**config.mk**
```make
export PLATFORM = asap7
export DESIGN_NAME = video_timing_gen
export DESIGN_NICKNAME = d
export VERILOG_FILES = /design/src/rtl/video_timing_gen.sv
export SDC_FILE = /design/constraint.sdc
export NUM_CORES = 1
export LEC_CHECK = 0
export ABC_AREA = 1
export BUFFER_PORTS_ARGS = -buffer_cell BUFx2_ASAP7_75t_R
export CAP_MARGIN = 20
export CORE_MARGIN = 2
export CORE_UTILIZATION = 41
export CORNER = TC
export DETAILED_ROUTE_END_ITERATION = 16
export GPL_TIMING_DRIVEN = 0
export SLEW_MARGIN = 30
export SYNTH_ARGS = -nofsm -noshare
export SYNTH_HDL_FRONTEND = slang
export SYNTH_SLANG_ARGS = --single-unit
export TNS_END_PERCENT = 20
```
**constraint.sdc**
```tcl
# times in ps, capacitances in fF
create_clock -name clk -period 830 [get_ports clk]
set_clock_uncertainty 10 [all_clocks]
set_input_delay 124.5 -clock clk [delete_from_list [all_inputs] [get_ports clk]]
set_output_delay 124.5 -clock clk [all_outputs]
set_load 10 [all_outputs]
```
**src/rtl/video_timing_gen.sv**
```systemverilog
// Parametrised video timing generator: x/y raster counters, a
// latency-matched sync/blank/de delay line, and frame/vblank events.
module video_timing_gen #(
  parameter int H_VISIBLE     = 640,
  parameter int H_FRONT_PORCH = 16,
  parameter int H_SYNC_PULSE  = 96,
  parameter int H_BACK_PORCH  = 48,
  parameter int V_VISIBLE     = 480,
  parameter int V_FRONT_PORCH = 10,
  parameter int V_SYNC_PULSE  = 2,
  parameter int V_BACK_PORCH  = 33,
  parameter int H_POL         = 0,
  parameter int V_POL         = 0,
  parameter int PIPE_DELAY    = 2,
  parameter int CNT_W         = 11
) (
  input  logic             clk,
  input  logic             rst,
  input  logic             en,
  output logic [CNT_W-1:0] x,
  output logic [CNT_W-1:0] y,
  output logic             h_sync,
  output logic             v_sync,
  output logic             blank,
  output logic             de,
  output logic             frame_start,
  output logic             vblank_start,
  output logic [15:0]      frame_cnt
);

  localparam int H_TOTAL = H_VISIBLE + H_FRONT_PORCH
                         + H_SYNC_PULSE + H_BACK_PORCH;
  localparam int V_TOTAL = V_VISIBLE + V_FRONT_PORCH
                         + V_SYNC_PULSE + V_BACK_PORCH;

  localparam logic [CNT_W-1:0] H_LAST = CNT_W'(H_TOTAL - 1);
  localparam logic [CNT_W-1:0] V_LAST = CNT_W'(V_TOTAL - 1);
  localparam logic [CNT_W-1:0] H_VIS  = CNT_W'(H_VISIBLE);
  localparam logic [CNT_W-1:0] V_VIS  = CNT_W'(V_VISIBLE);
  localparam logic [CNT_W-1:0] V_VBL  = CNT_W'(V_VISIBLE - 1);

  localparam logic [CNT_W-1:0] HS_BEG =
    CNT_W'(H_VISIBLE + H_FRONT_PORCH);
  localparam logic [CNT_W-1:0] HS_END =
    CNT_W'(H_VISIBLE + H_FRONT_PORCH + H_SYNC_PULSE);
  localparam logic [CNT_W-1:0] VS_BEG =
    CNT_W'(V_VISIBLE + V_FRONT_PORCH);
  localparam logic [CNT_W-1:0] VS_END =
    CNT_W'(V_VISIBLE + V_FRONT_PORCH + V_SYNC_PULSE);

  localparam logic HP = 1'(H_POL);
  localparam logic VP = 1'(V_POL);

  // Delay stage bit layout: {hs, vs, vis}; all-zero is inactive.
  logic [PIPE_DELAY-1:0][2:0] pipe;
  logic [2:0]                 raw;
  logic [2:0]                 tap;

  logic line_end;
  logic frame_wrap;
  logic vbl_hit;
  logic [15:0] frame_q;

  // Raw decode of the coordinate currently on x/y.
  always_comb begin
    raw    = '0;
    raw[2] = (x >= HS_BEG) && (x < HS_END);
    raw[1] = (y >= VS_BEG) && (y < VS_END);
    raw[0] = (x < H_VIS) && (y < V_VIS);
  end

  assign line_end   = en && (x == H_LAST);
  assign frame_wrap = line_end && (y == V_LAST);
  assign vbl_hit    = line_end && (y == V_VBL);

  // Raster counters: x per enabled pixel, y per line wrap.
  always_ff @(posedge clk) begin
    if (rst) begin
      x <= '0;
      y <= '0;
    end else if (en) begin
      if (x == H_LAST) begin
        x <= '0;
        if (y == V_LAST) y <= '0;
        else             y <= y + CNT_W'(1);
      end else begin
        x <= x + CNT_W'(1);
      end
    end
  end

  // Shift the decode through the delay line on enabled cycles.
  always_ff @(posedge clk) begin
    if (rst) begin
      pipe <= '0;
    end else if (en) begin
      pipe[0] <= raw;
      for (int i = 1; i < PIPE_DELAY; i++) begin
        pipe[i] <= pipe[i-1];
      end
    end
  end

  // Events land in the same cycle x/y first show the target point;
  // they are cleared on every other cycle, enabled or not.
  always_ff @(posedge clk) begin
    if (rst) begin
      frame_start  <= 1'b0;
      vblank_start <= 1'b0;
      frame_q      <= '0;
    end else begin
      frame_start  <= frame_wrap;
      vblank_start <= vbl_hit;
      frame_q      <= frame_q + 16'(frame_wrap);
    end
  end

  assign tap       = pipe[PIPE_DELAY-1];
  assign h_sync    = tap[2] ? HP : ~HP;
  assign v_sync    = tap[1] ? VP : ~VP;
  assign blank     = ~tap[0];
  assign de        = tap[0];
  assign frame_cnt = frame_q;

endmodule

```
==> results of run 1 <==
## report_power, final
part / switching, mW / internal, mW
combinational: 0.00628 / 0.00259
sequential: 0.000645 / 0.0656
clock: 0.0213 / 0.0145
total: 0.0282 / 0.0828
## metrics by stage
stage	instance area [um2]	power [mW]	instances	hold slack [ps]	worst slack (ps)
2_1_floorplan	38.7	0.0767	316	39.5	486
3_5_place_dp	44.1	0.0783	431	41.2	469
3_3_place_gp	44.1	0.0783	431	41.4	469
5_1_grt	44.8	0.114	439	41.8	470
4_1_cts	44.8	0.112	439	39.6	479
6_report	44.8	0.111	439	39.1	481
## cells in the final DEF, fill, tap and decap left out, types with 2 or more instances in the layout
cell type,count
AOI211x1_ASAP7_75t_R,2
OR3x1_ASAP7_75t_R,8
AO21x1_ASAP7_75t_R,17
NOR2x2_ASAP7_75t_R,17
AND4x1_ASAP7_75t_R,6
AND3x1_ASAP7_75t_R,24
AND2x2_ASAP7_75t_R,14
NOR2x1_ASAP7_75t_R,23
NAND2x1_ASAP7_75t_R,33
INVx2_ASAP7_75t_R,6
BUFx4f_ASAP7_75t_R,4
DFFHQNx1_ASAP7_75t_R,46
NAND2x2_ASAP7_75t_R,6
OA21x2_ASAP7_75t_R,4
AOI21x1_ASAP7_75t_R,16
OA211x2_ASAP7_75t_R,2
OAI21x1_ASAP7_75t_R,12
NAND3x1_ASAP7_75t_R,6
AND2x4_ASAP7_75t_R,2
NAND3x2_ASAP7_75t_R,2
INVx1_ASAP7_75t_R,50
BUFx2_ASAP7_75t_R,56
## metal layers
metal  vias up  global-route usage, %
M5           0                   1.35
M1        1102                      -
M7           -                      0
M3          96                   8.73
M4          27                   2.12
M6           0                      0
M2        1344                   11.5
## worst register-to-register path, stage by stage (launching register included)
cell and delay (ps):
DFFHQNx1_ASAP7_75t_R 84, NOR2x2_ASAP7_75t_R 28, INVx2_ASAP7_75t_R 15, NOR2x2_ASAP7_75t_R 16
NAND3x2_ASAP7_75t_R 23, NOR2x2_ASAP7_75t_R 20, NAND2x2_ASAP7_75t_R 23, NOR2x2_ASAP7_75t_R 21
NAND2x1_ASAP7_75t_R 27, OAI21x1_ASAP7_75t_R 19, NOR2x2_ASAP7_75t_R 12
## worst min path at each step
stage | startpoint | slack (ps) | end
floorplan | pipe[0]$_SDFFE_PP0P_ | 40 | tap[0]$_SDFFE_PP0P_
global placement | pipe[0]$_SDFFE_PP0P_ | 41 | tap[0]$_SDFFE_PP0P_
detailed placement | pipe[0]$_SDFFE_PP0P_ | 41 | tap[0]$_SDFFE_PP0P_
CTS | pipe[0]$_SDFFE_PP0P_ | 40 | tap[0]$_SDFFE_PP0P_
global route | pipe[2]$_SDFFE_PP0P_ | 42 | tap[2]$_SDFFE_PP0P_
finish | pipe[0]$_SDFFE_PP0P_ | 39 | tap[0]$_SDFFE_PP0P_
## flip-flops by register name, summed over array words and instances (netlist names)
name,count
frame_cnt,16
x,11
y,11
pipe,3
tap,3
frame_start,1
vblank_start,1
## final cells by class
cell class,count,area share (%)
Multi-Input combinational cell,202,48.3
Buffer,10,2.11
Timing Repair Buffer,45,7.32
Tap cell,70,4.55
Clock buffer,8,1.69
Sequential cell,46,29.9
Inverter,58,6.12
## cell families after synthesis
kind of cell,after synthesis,share of synthesized area [%]
compound gates,53,14.8
simple gates,148,40.6
buf+inv,68,9.52
flops,46,34.6
xor+xnor,1,0.414
==> flow_metrics.env, run 1 <==
export IMPL_post_route_cells_drive_above_1_share_pct=33.1
export IMPL_drc=0
export IMPL_finalHoldViolCount=0
export IMPL_timing_critical_path_from_type="flip-flop"
export IMPL_gp_congestion=0.530
export IMPL_worst_slew_pin_transition_ps=72.8
export IMPL_yosysSeqAreaShare_pct=34.6
export IMPL_route_antenna_remaining_nets=0
export IMPL_synth_top_cell_area_share_pct=34.6
export IMPL_multi_input_comb_area_um2=21.6
export IMPL_wl_per_cell_um=1.67
export IMPL_dr_first_iter_drc_count=22
export IMPL_r2r_slack_ps=522
export IMPL_post_synth_most_frequent_cells="50 x INVx1_ASAP7_75t_R, 46 x DFFHQNx1_ASAP7_75t_R, 33 x NAND2x1_ASAP7_75t_R"
export IMPL_netlist_area_um2=38.7
export IMPL_largest_net_degree_at_the_start_of_global_routing=14
export IMPL_design_die_area_um2=188
export IMPL_drt_wl_total_um=733
export IMPL_worstPathBufferInverterCount=2
export IMPL_finalSetupViolCount=0
export IMPL_synth_nets=319
export IMPL_root_buffer="BUFx2_ASAP7_75t_R"
export IMPL_diodes=0
export IMPL_cts_hold_buffers_added=0
export IMPL_leakage_nw=41.0
export IMPL_core_area_um2=91.3
export IMPL_fin_crit_ps=349
export IMPL_cts_path_max_buffers=2
export IMPL_cells_taking_the_most_area_after_synthesis="DFFHQNx1_ASAP7_75t_R 35%, NAND2x1_ASAP7_75t_R 7.5%, NOR2x2_ASAP7_75t_R 6.4%"
export IMPL_synth_most_common_cell="INVx1_ASAP7_75t_R"
export IMPL_row_count=35
export IMPL_synthFlopType="DFFHQNx1_ASAP7_75t_R"
export IMPL_critical_path_top_delay_family="flip-flops"
export IMPL_crit_path_cell_trace="INVx1 -> BUFx2"
export IMPL_port_buffers=45
export IMPL_timing_final_max_slew_violations=0
export IMPL_synth_area_leader_cell="DFFHQNx1_ASAP7_75t_R"
export IMPL_timing_critical_path_from="y[10]$_SDFFE_PP0P_"
export IMPL_outcome="finished clean"
export IMPL_overall_die_width_um=13.7
export IMPL_vdd_drop_max_mv=0.893
export IMPL_vias_after_detailed_routing=2569
export IMPL_initial_core_util_pct=42.4
export IMPL_min_delay_path_class="flip-flop to flip-flop"
export IMPL_design_portCount=47
export IMPL_cpPeakStageDelay_ps=79
export IMPL_cp_num_cells=2
export IMPL_relSlewSlack_pct=77.3
export IMPL_m4_wirelength_um=53
export IMPL_worst_ep_arrival_ps=214
export IMPL_crit_path_kind="flip-flop to output pin"
export IMPL_fillerInstances=531
export IMPL_cts_clk_slew_worst_paths_ps=44
export IMPL_htreeDepth=2
export IMPL_synth_warning_count=1
export IMPL_post_cts_setup_buffers=0
export IMPL_gr_total_overflow=0
export IMPL_yosysUniqueCellTypes=34
export IMPL_route_layer_m2_wl_um=340
export IMPL_setup_tns_ps=0
export IMPL_cts_num_sinks=46
export IMPL_grt_pass1_wl_mm=1.22
export IMPL_maxClockFrequency_mhz=2870
export IMPL_critical_path_slowest_cell="DFFHQNx1_ASAP7_75t_R"
export IMPL_routed_wl_m3_um=318
export IMPL_rsz0062_at_grt="false"
export IMPL_detailed_place_hpwl_um=592
export IMPL_routed_top_layer="M5"
export IMPL_growth_of_design_area_from_synthesis_to_finish_pct=15.7
export IMPL_final_min_period_over_clock_period_pct=42.0
export IMPL_avgViaCountPerCell=5.85
export IMPL_final_nets=371
export IMPL_postCtsResizedCells=0
export IMPL_synth_ff_latch_count=46
export IMPL_grt_pass1_vias=2510
export IMPL_min_path_cells=1
export IMPL_clock_latency_at_the_later_pin_of_the_worst_skew_pair_ps=57
export IMPL_crit_end="y[10]"
export IMPL_max_cap_violations=0
export IMPL_power_density_nw_per_um2=2480
export IMPL_worst_r2r_endpoint="frame_cnt[7]$_SDFF_PP0_"
export IMPL_crit_reg2reg_launch="x[8]$_SDFFE_PP0P_"
export IMPL_final_util_pct=49.1
export IMPL_register_area_um2=13.4
export IMPL_worstPathMaxFanout=6
export IMPL_syn_mean_instance_area_um2=0.123
export IMPL_cts_inserted_buffers=5
export IMPL_synth_async_reset_ratio_pct=0
export IMPL_critical_path_required_ps=696
export IMPL_die_h_um=13.7
export IMPL_worst_r2r_path_depth=10
export IMPL_tritoncts_clock_tree="done"
export IMPL_worstSetupEndpointType="output pin"
export IMPL_groute_usage_overall_pct=4.86
export IMPL_synth_cells=316
export IMPL_drt_pass1_iterations=2
Power figures use the tool's default switching activity.
==> run 2, diff against run 1 <==
==> constraint.sdc (replaced) <==
# times in ps, capacitances in fF
create_clock -name clk -period 320 [get_ports clk]
set_clock_uncertainty 10 [all_clocks]
set_input_delay 48 -clock clk [delete_from_list [all_inputs] [get_ports clk]]
set_output_delay 48 -clock clk [all_outputs]
set_load 10 [all_outputs]
==> flow_metrics.env, run 2 (synthesis results as in run 1) <==
export IMPL_outcome="finished clean"
export IMPL_min_path_cells=3
export IMPL_rsz0062_at_grt="false"
export IMPL_design_portCount=47
export IMPL_final_min_period_over_clock_period_pct=95.8
export IMPL_worstPathMaxFanout=5
export IMPL_timing_critical_path_from_type="flip-flop"
export IMPL_r2r_slack_ps=14
export IMPL_relSlewSlack_pct=77.3
export IMPL_largest_net_degree_at_the_start_of_global_routing=14
export IMPL_clock_latency_at_the_later_pin_of_the_worst_skew_pair_ps=57
export IMPL_crit_end="frame_cnt[7]$_SDFF_PP0_"
export IMPL_final_nets=371
export IMPL_overall_die_width_um=13.7
export IMPL_tritoncts_clock_tree="done"
export IMPL_stdcell_area_um2=44.8
export IMPL_groute_usage_overall_pct=4.86
export IMPL_layout_cells_most_common="BUFx2_ASAP7_75t_R"
export IMPL_leakage_nw=41.0
export IMPL_crit_path_kind="flip-flop to flip-flop"
export IMPL_timing_critical_path_from="x[4]$_SDFFE_PP0P_"
export IMPL_initial_core_util_pct=42.4
export IMPL_postLayoutSetupSlackWorst_ps=13.5
export IMPL_detailed_place_area_um2=44.1
export IMPL_vdd_drop_max_mv=2.32
export IMPL_drt_pass1_iterations=2
export IMPL_worst_ep_arrival_ps=342
export IMPL_core_area_um2=91.3
export IMPL_row_count=35
export IMPL_worst_r2r_endpoint="frame_cnt[7]$_SDFF_PP0_"
export IMPL_mostFrequentLayoutCells="56 x BUFx2_ASAP7_75t_R, 50 x INVx1_ASAP7_75t_R, 45 x DFFHQNx1_ASAP7_75t_R"
export IMPL_diodes=0
export IMPL_growth_of_design_area_from_synthesis_to_finish_pct=15.7
export IMPL_cts_clk_slew_worst_paths_ps=42
export IMPL_drc=0
export IMPL_gp_congestion=0.530
export IMPL_avgViaCountPerCell=5.85
export IMPL_worst_r2r_path_depth=10
export IMPL_crit_reg2reg_launch="x[4]$_SDFFE_PP0P_"
export IMPL_cts_num_sinks=46
export IMPL_drt_wl_total_um=733
export IMPL_finalSetupViolCount=0
export IMPL_htreeDepth=2
export IMPL_final_util_pct=49.1
export IMPL_route_antenna_remaining_nets=0
export IMPL_grt_pass1_vias=2510
export IMPL_wl_per_cell_um=1.67
export IMPL_maxClockFrequency_mhz=3260
export IMPL_fin_crit_ps=306
export IMPL_power_density_nw_per_um2=6420
export IMPL_dr_first_iter_drc_count=22
export IMPL_largest_reg_flops=16
export IMPL_timing_final_max_slew_violations=0
export IMPL_holdWs_ps=5.97
export IMPL_port_buffers=45
export IMPL_die_h_um=13.7
export IMPL_post_route_cells_drive_above_1_share_pct=33.3
export IMPL_setup_tns_ps=0
export IMPL_max_cap_violations=0
export IMPL_grt_pass1_wl_mm=1.22
export IMPL_critical_path_required_ps=355
export IMPL_detailed_place_hpwl_um=592
export IMPL_cts_path_max_buffers=2
export IMPL_fillerInstances=531
export IMPL_root_buffer="BUFx2_ASAP7_75t_R"
export IMPL_cts_inserted_buffers=5
export IMPL_finalHoldViolCount=0
export IMPL_post_cts_setup_buffers=0
export IMPL_vias_after_detailed_routing=2569
export IMPL_place_ws_ps=15.6
export IMPL_worstSetupEndpointType="flip-flop"
export IMPL_worst_slew_pin_transition_ps=72.8
export IMPL_design_die_area_um2=188
export IMPL_gr_total_overflow=0
export IMPL_min_delay_path_class="input port to flip-flop"
run 2: cell types whose count changed in the layout (fill, tap and decap cells not counted):
cell and delta:
DFFHQNx2_ASAP7_75t_R +1, DFFHQNx1_ASAP7_75t_R -1
run 2: worst min path at each step:
| stage | from | to | slack, ps |
|---|---|---|---|
| 6_report | en | x[0]$_SDFFE_PP0P_ | 6 |
| 5_1_grt | en | x[0]$_SDFFE_PP0P_ | 2 |
| 4_1_cts | en | x[0]$_SDFFE_PP0P_ | 3 |
| 3_5_place_dp | pipe[0]$_SDFFE_PP0P_ | tap[0]$_SDFFE_PP0P_ | 41 |
| 3_3_place_gp | pipe[0]$_SDFFE_PP0P_ | tap[0]$_SDFFE_PP0P_ | 41 |
| 2_1_floorplan | pipe[0]$_SDFFE_PP0P_ | tap[0]$_SDFFE_PP0P_ | 40 |
run 2: layout make-up:
cell class,instances,area [um2],area share [%]
clock buffer,8,0.758,1.69
sequential,46,13.4,30.0
tap,70,2.04,4.55
timing repair buffer,45,3.28,7.32
buffer,10,0.948,2.11
inverter,58,2.74,6.11
multi-input combinational,202,21.6,48.3
run 2: critical path, cell delays in order (launching register included):
cell                  delay, ps
DFFHQNx1_ASAP7_75t_R         88
INVx4_ASAP7_75t_R            17
NAND2x2_ASAP7_75t_R          15
NOR2x2_ASAP7_75t_R           17
NAND3x2_ASAP7_75t_R          24
NOR2x2_ASAP7_75t_R           20
NAND2x2_ASAP7_75t_R          23
NOR2x2_ASAP7_75t_R           20
NAND2x1_ASAP7_75t_R          27
OAI21x1_ASAP7_75t_R          18
NOR2x2_ASAP7_75t_R           12
run 2: power breakdown:
group	switching (mW)	internal (mW)	total, mW
sequential	0.00167	0.170	0.172
combinational	0.0163	0.00672	0.0230
clock	0.0552	0.0377	0.0929
total	0.0732	0.215	0.288
run 2: what timing repair did:
item                                    CTS  global route
endpoints found under the setup margin    0             1
endpoints found under the hold margin     0             0
hold buffers                              0             0
gates resized for setup                   0             1
run 2: metrics by stage:
step | std cells | total power, mW
after CTS | 439 | 0.291
final | 439 | 0.288
after detailed placement | 431 | 0.203
after floorplan | 316 | 0.199
after global placement | 431 | 0.203
after global routing | 439 | 0.297
run 2: routing by layer:
| layer | part of all wire [%] | GRT usage (%) | routed length (um) |
|---|---|---|---|
| M2 | 46 | 11.5 | 340 |
| M5 | 2.7 | 1.35 | 20 |
| M4 | 7.2 | 2.12 | 53 |
| M6 | 0 | 0 | 0 |
| M3 | 43 | 8.73 | 318 |
| M7 | 0 | 0 | 0 |
==> run 3, diff against run 2 <==
--- a/config.mk
+++ b/config.mk
@@ -6,13 +6,14 @@
 export NUM_CORES = 1
 export LEC_CHECK = 0
 export ABC_AREA = 1
-export BUFFER_PORTS_ARGS = -buffer_cell BUFx2_ASAP7_75t_R
 export CAP_MARGIN = 20
 export CORE_MARGIN = 2
 export CORE_UTILIZATION = 41
 export CORNER = TC
 export DETAILED_ROUTE_END_ITERATION = 16
+export DONT_BUFFER_PORTS = 1
 export GPL_TIMING_DRIVEN = 0
+export RECOVER_POWER = 100
 export SLEW_MARGIN = 30
 export SYNTH_ARGS = -nofsm -noshare
 export SYNTH_HDL_FRONTEND = slang
==> flow_metrics.env, run 3 (synthesis results as in run 1) <==
export IMPL_outcome="finished clean"
export IMPL_register_area_um2=13.4
export IMPL_avgViaCountPerCell=6.14
export IMPL_root_buffer="BUFx2_ASAP7_75t_R"
export IMPL_growth_of_design_area_from_synthesis_to_finish_pct=6.70
export IMPL_multi_input_comb_area_um2=21.6
export IMPL_max_cap_violations=0
export IMPL_power_density_nw_per_um2=6460
export IMPL_crit_path_kind="flip-flop to flip-flop"
export IMPL_gr_total_overflow=0
export IMPL_post_route_cells_drive_above_1_share_pct=24.1
export IMPL_worstPathMaxFanout=5
export IMPL_critical_path_slowest_cell="DFFHQNx1_ASAP7_75t_R"
export IMPL_power_switching_share_pct=26.0
export IMPL_m4_wirelength_um=78
export IMPL_cts_clk_slew_worst_paths_ps=39
export IMPL_maxClockFrequency_mhz=3250
export IMPL_leakage_nw=35.0
export IMPL_min_path_cells=3
export IMPL_diodes=0
export IMPL_comb_power_share_pct=7.1
export IMPL_timing_critical_path_from_type="flip-flop"
export IMPL_largest_reg_flops=16
export IMPL_routed_wl_m3_um=325
export IMPL_crit_path_cell_trace="INVx1 -> AND3x2 -> AND4x1 -> NAND2x1 -> NOR2x1 -> OAI21x1 -> AOI21x1"
export IMPL_postLayoutSetupSlackWorst_ps=12.7
export IMPL_stdcell_area_um2=41.3
export IMPL_worstSetupEndpointType="flip-flop"
export IMPL_port_buffers=0
export IMPL_design_die_area_um2=188
export IMPL_grt_pass1_vias=2310
export IMPL_clock_latency_at_the_later_pin_of_the_worst_skew_pair_ps=55
export IMPL_drc=0
export IMPL_worst_ep_arrival_ps=338
export IMPL_drt_wl_total_um=736
export IMPL_rsz0062_at_grt="false"
export IMPL_timing_final_max_slew_violations=0
export IMPL_cp_num_cells=7
export IMPL_cts_inserted_buffers=5
export IMPL_report_power_total_mw=0.267
export IMPL_min_delay_path_class="input port to flip-flop"
export IMPL_power_net_switching_mw=0.0693
export IMPL_mostFrequentLayoutCells="50 x INVx1_ASAP7_75t_R, 44 x DFFHQNx1_ASAP7_75t_R, 32 x NAND2x1_ASAP7_75t_R"
export IMPL_drt_pass1_iterations=4
export IMPL_final_nets=328
export IMPL_htreeDepth=2
export IMPL_finalHoldViolCount=0
export IMPL_finalSetupViolCount=0
export IMPL_initial_core_util_pct=42.4
export IMPL_core_area_um2=91.3
export IMPL_grt_pass1_wl_mm=1.18
export IMPL_vias_after_detailed_routing=2420
export IMPL_fillerInstances=489
export IMPL_cts_num_sinks=46
export IMPL_row_count=35
export IMPL_worst_r2r_path_depth=7
export IMPL_worstPathBufferInverterCount=1
export IMPL_cts_path_max_buffers=2
export IMPL_cpPeakStageDelay_ps=70
export IMPL_relSlewSlack_pct=57.5
export IMPL_detailed_place_hpwl_um=592
export IMPL_route_antenna_remaining_nets=0
export IMPL_critical_path_top_delay_family="simple AND/OR/NAND/NOR gates"
export IMPL_gp_congestion=0.537
export IMPL_clkPwrFrac_pct=27.6
export IMPL_detailed_place_area_um2=40.8
export IMPL_die_h_um=13.7
export IMPL_layout_cells_most_common="INVx1_ASAP7_75t_R"
export IMPL_groute_usage_overall_pct=4.78
export IMPL_route_layer_m2_wl_um=307
export IMPL_overall_die_width_um=13.7
export IMPL_final_min_period_over_clock_period_pct=96.0
export IMPL_design_portCount=47
export IMPL_cell_int_power_mw=0.198
export IMPL_worst_slew_pin_transition_ps=136
export IMPL_largest_net_degree_at_the_start_of_global_routing=13
export IMPL_dr_first_iter_drc_count=52
export IMPL_share_of_power_burned_in_registers_pct=65.4
export IMPL_wl_per_cell_um=1.87
export IMPL_tritoncts_clock_tree="done"
export IMPL_vdd_drop_max_mv=2.40
export IMPL_place_ws_ps=-7.02
export IMPL_routed_top_layer="M5"
export IMPL_fin_crit_ps=307
export IMPL_critical_path_required_ps=351
==> run 3: final cells by class <==
| type | instances | area share (%) |
|---|---|---|
| plain buffers | 10 | 2.19 |
| flip-flops and latches | 46 | 32.5 |
| repair buffers | 2 | 0.353 |
| inverters | 58 | 6.63 |
| clock buffers | 6 | 1.16 |
| multi-input cells | 202 | 52.2 |
| well taps | 70 | 4.94 |
==> run 3: path summary, 6_finish.rpt <==
path	start	end	slack, ps
setup / recovery	y[7]$_SDFFE_PP0P_	y[10]$_SDFFE_PP0P_	13
hold / removal	rst	y[3]$_SDFFE_PP0P_	6
setup reg to reg	y[7]$_SDFFE_PP0P_	y[10]$_SDFFE_PP0P_	13
hold reg to reg	pipe[0]$_SDFFE_PP0P_	tap[0]$_SDFFE_PP0P_	39
==> run 3: layer usage <==
| metal | global-route usage [%] | vias to the layer above |
|---|---|---|
| M5 | 1.18 | 0 |
| M6 | 0 | 0 |
| M1 | - | 1014 |
| M3 | 8.78 | 115 |
| M2 | 10.6 | 1264 |
| M7 | 0 | - |
| M4 | 2.80 | 27 |
==> run 3: power groups by stage <==
stage | sequential [mW] | clock, mW | combinational (mW)
floorplan | 0.182 | 0 | 0.0169
global placement | 0.182 | 0 | 0.0187
detailed placement | 0.182 | 0 | 0.0187
CTS | 0.174 | 0.0760 | 0.0192
global route | 0.175 | 0.0810 | 0.0199
finish | 0.174 | 0.0736 | 0.0189
==> run 3: repair_timing <==
item	4_1_cts	5_1_grt
resized for setup	1	3
endpoints found under the setup margin	8	11
hold endpoints to repair	5	0
hold buffers	1	0
pin swaps	0	1
cloned	0	0
setup buffers	0	1
==> run 3: worst register-to-register path: cells and delay by family (launching register included) <==
| kind | cells | stage delay [ps] |
|---|---|---|
| AND/OR/NAND/NOR | 4 | 124 |
| flip-flops | 1 | 70 |
| buffers and inverters | 1 | 63 |
| AO/OA/AOI/OAI | 2 | 26 |
==> run 3: metrics by stage <==
step / cells / setup TNS [ps] / hold slack, ps / utilization (%)
2_1_floorplan: 316 / 0 / 39.5 / -
3_3_place_gp: 386 / -30.6 / 41.7 / 44.6
3_5_place_dp: 386 / -23.0 / 41.5 / 44.6
4_1_cts: 393 / 0 / 3.72 / 45.3
5_1_grt: 394 / 0 / 2.56 / 45.3
6_report: 394 / 0 / 6.30 / 45.3
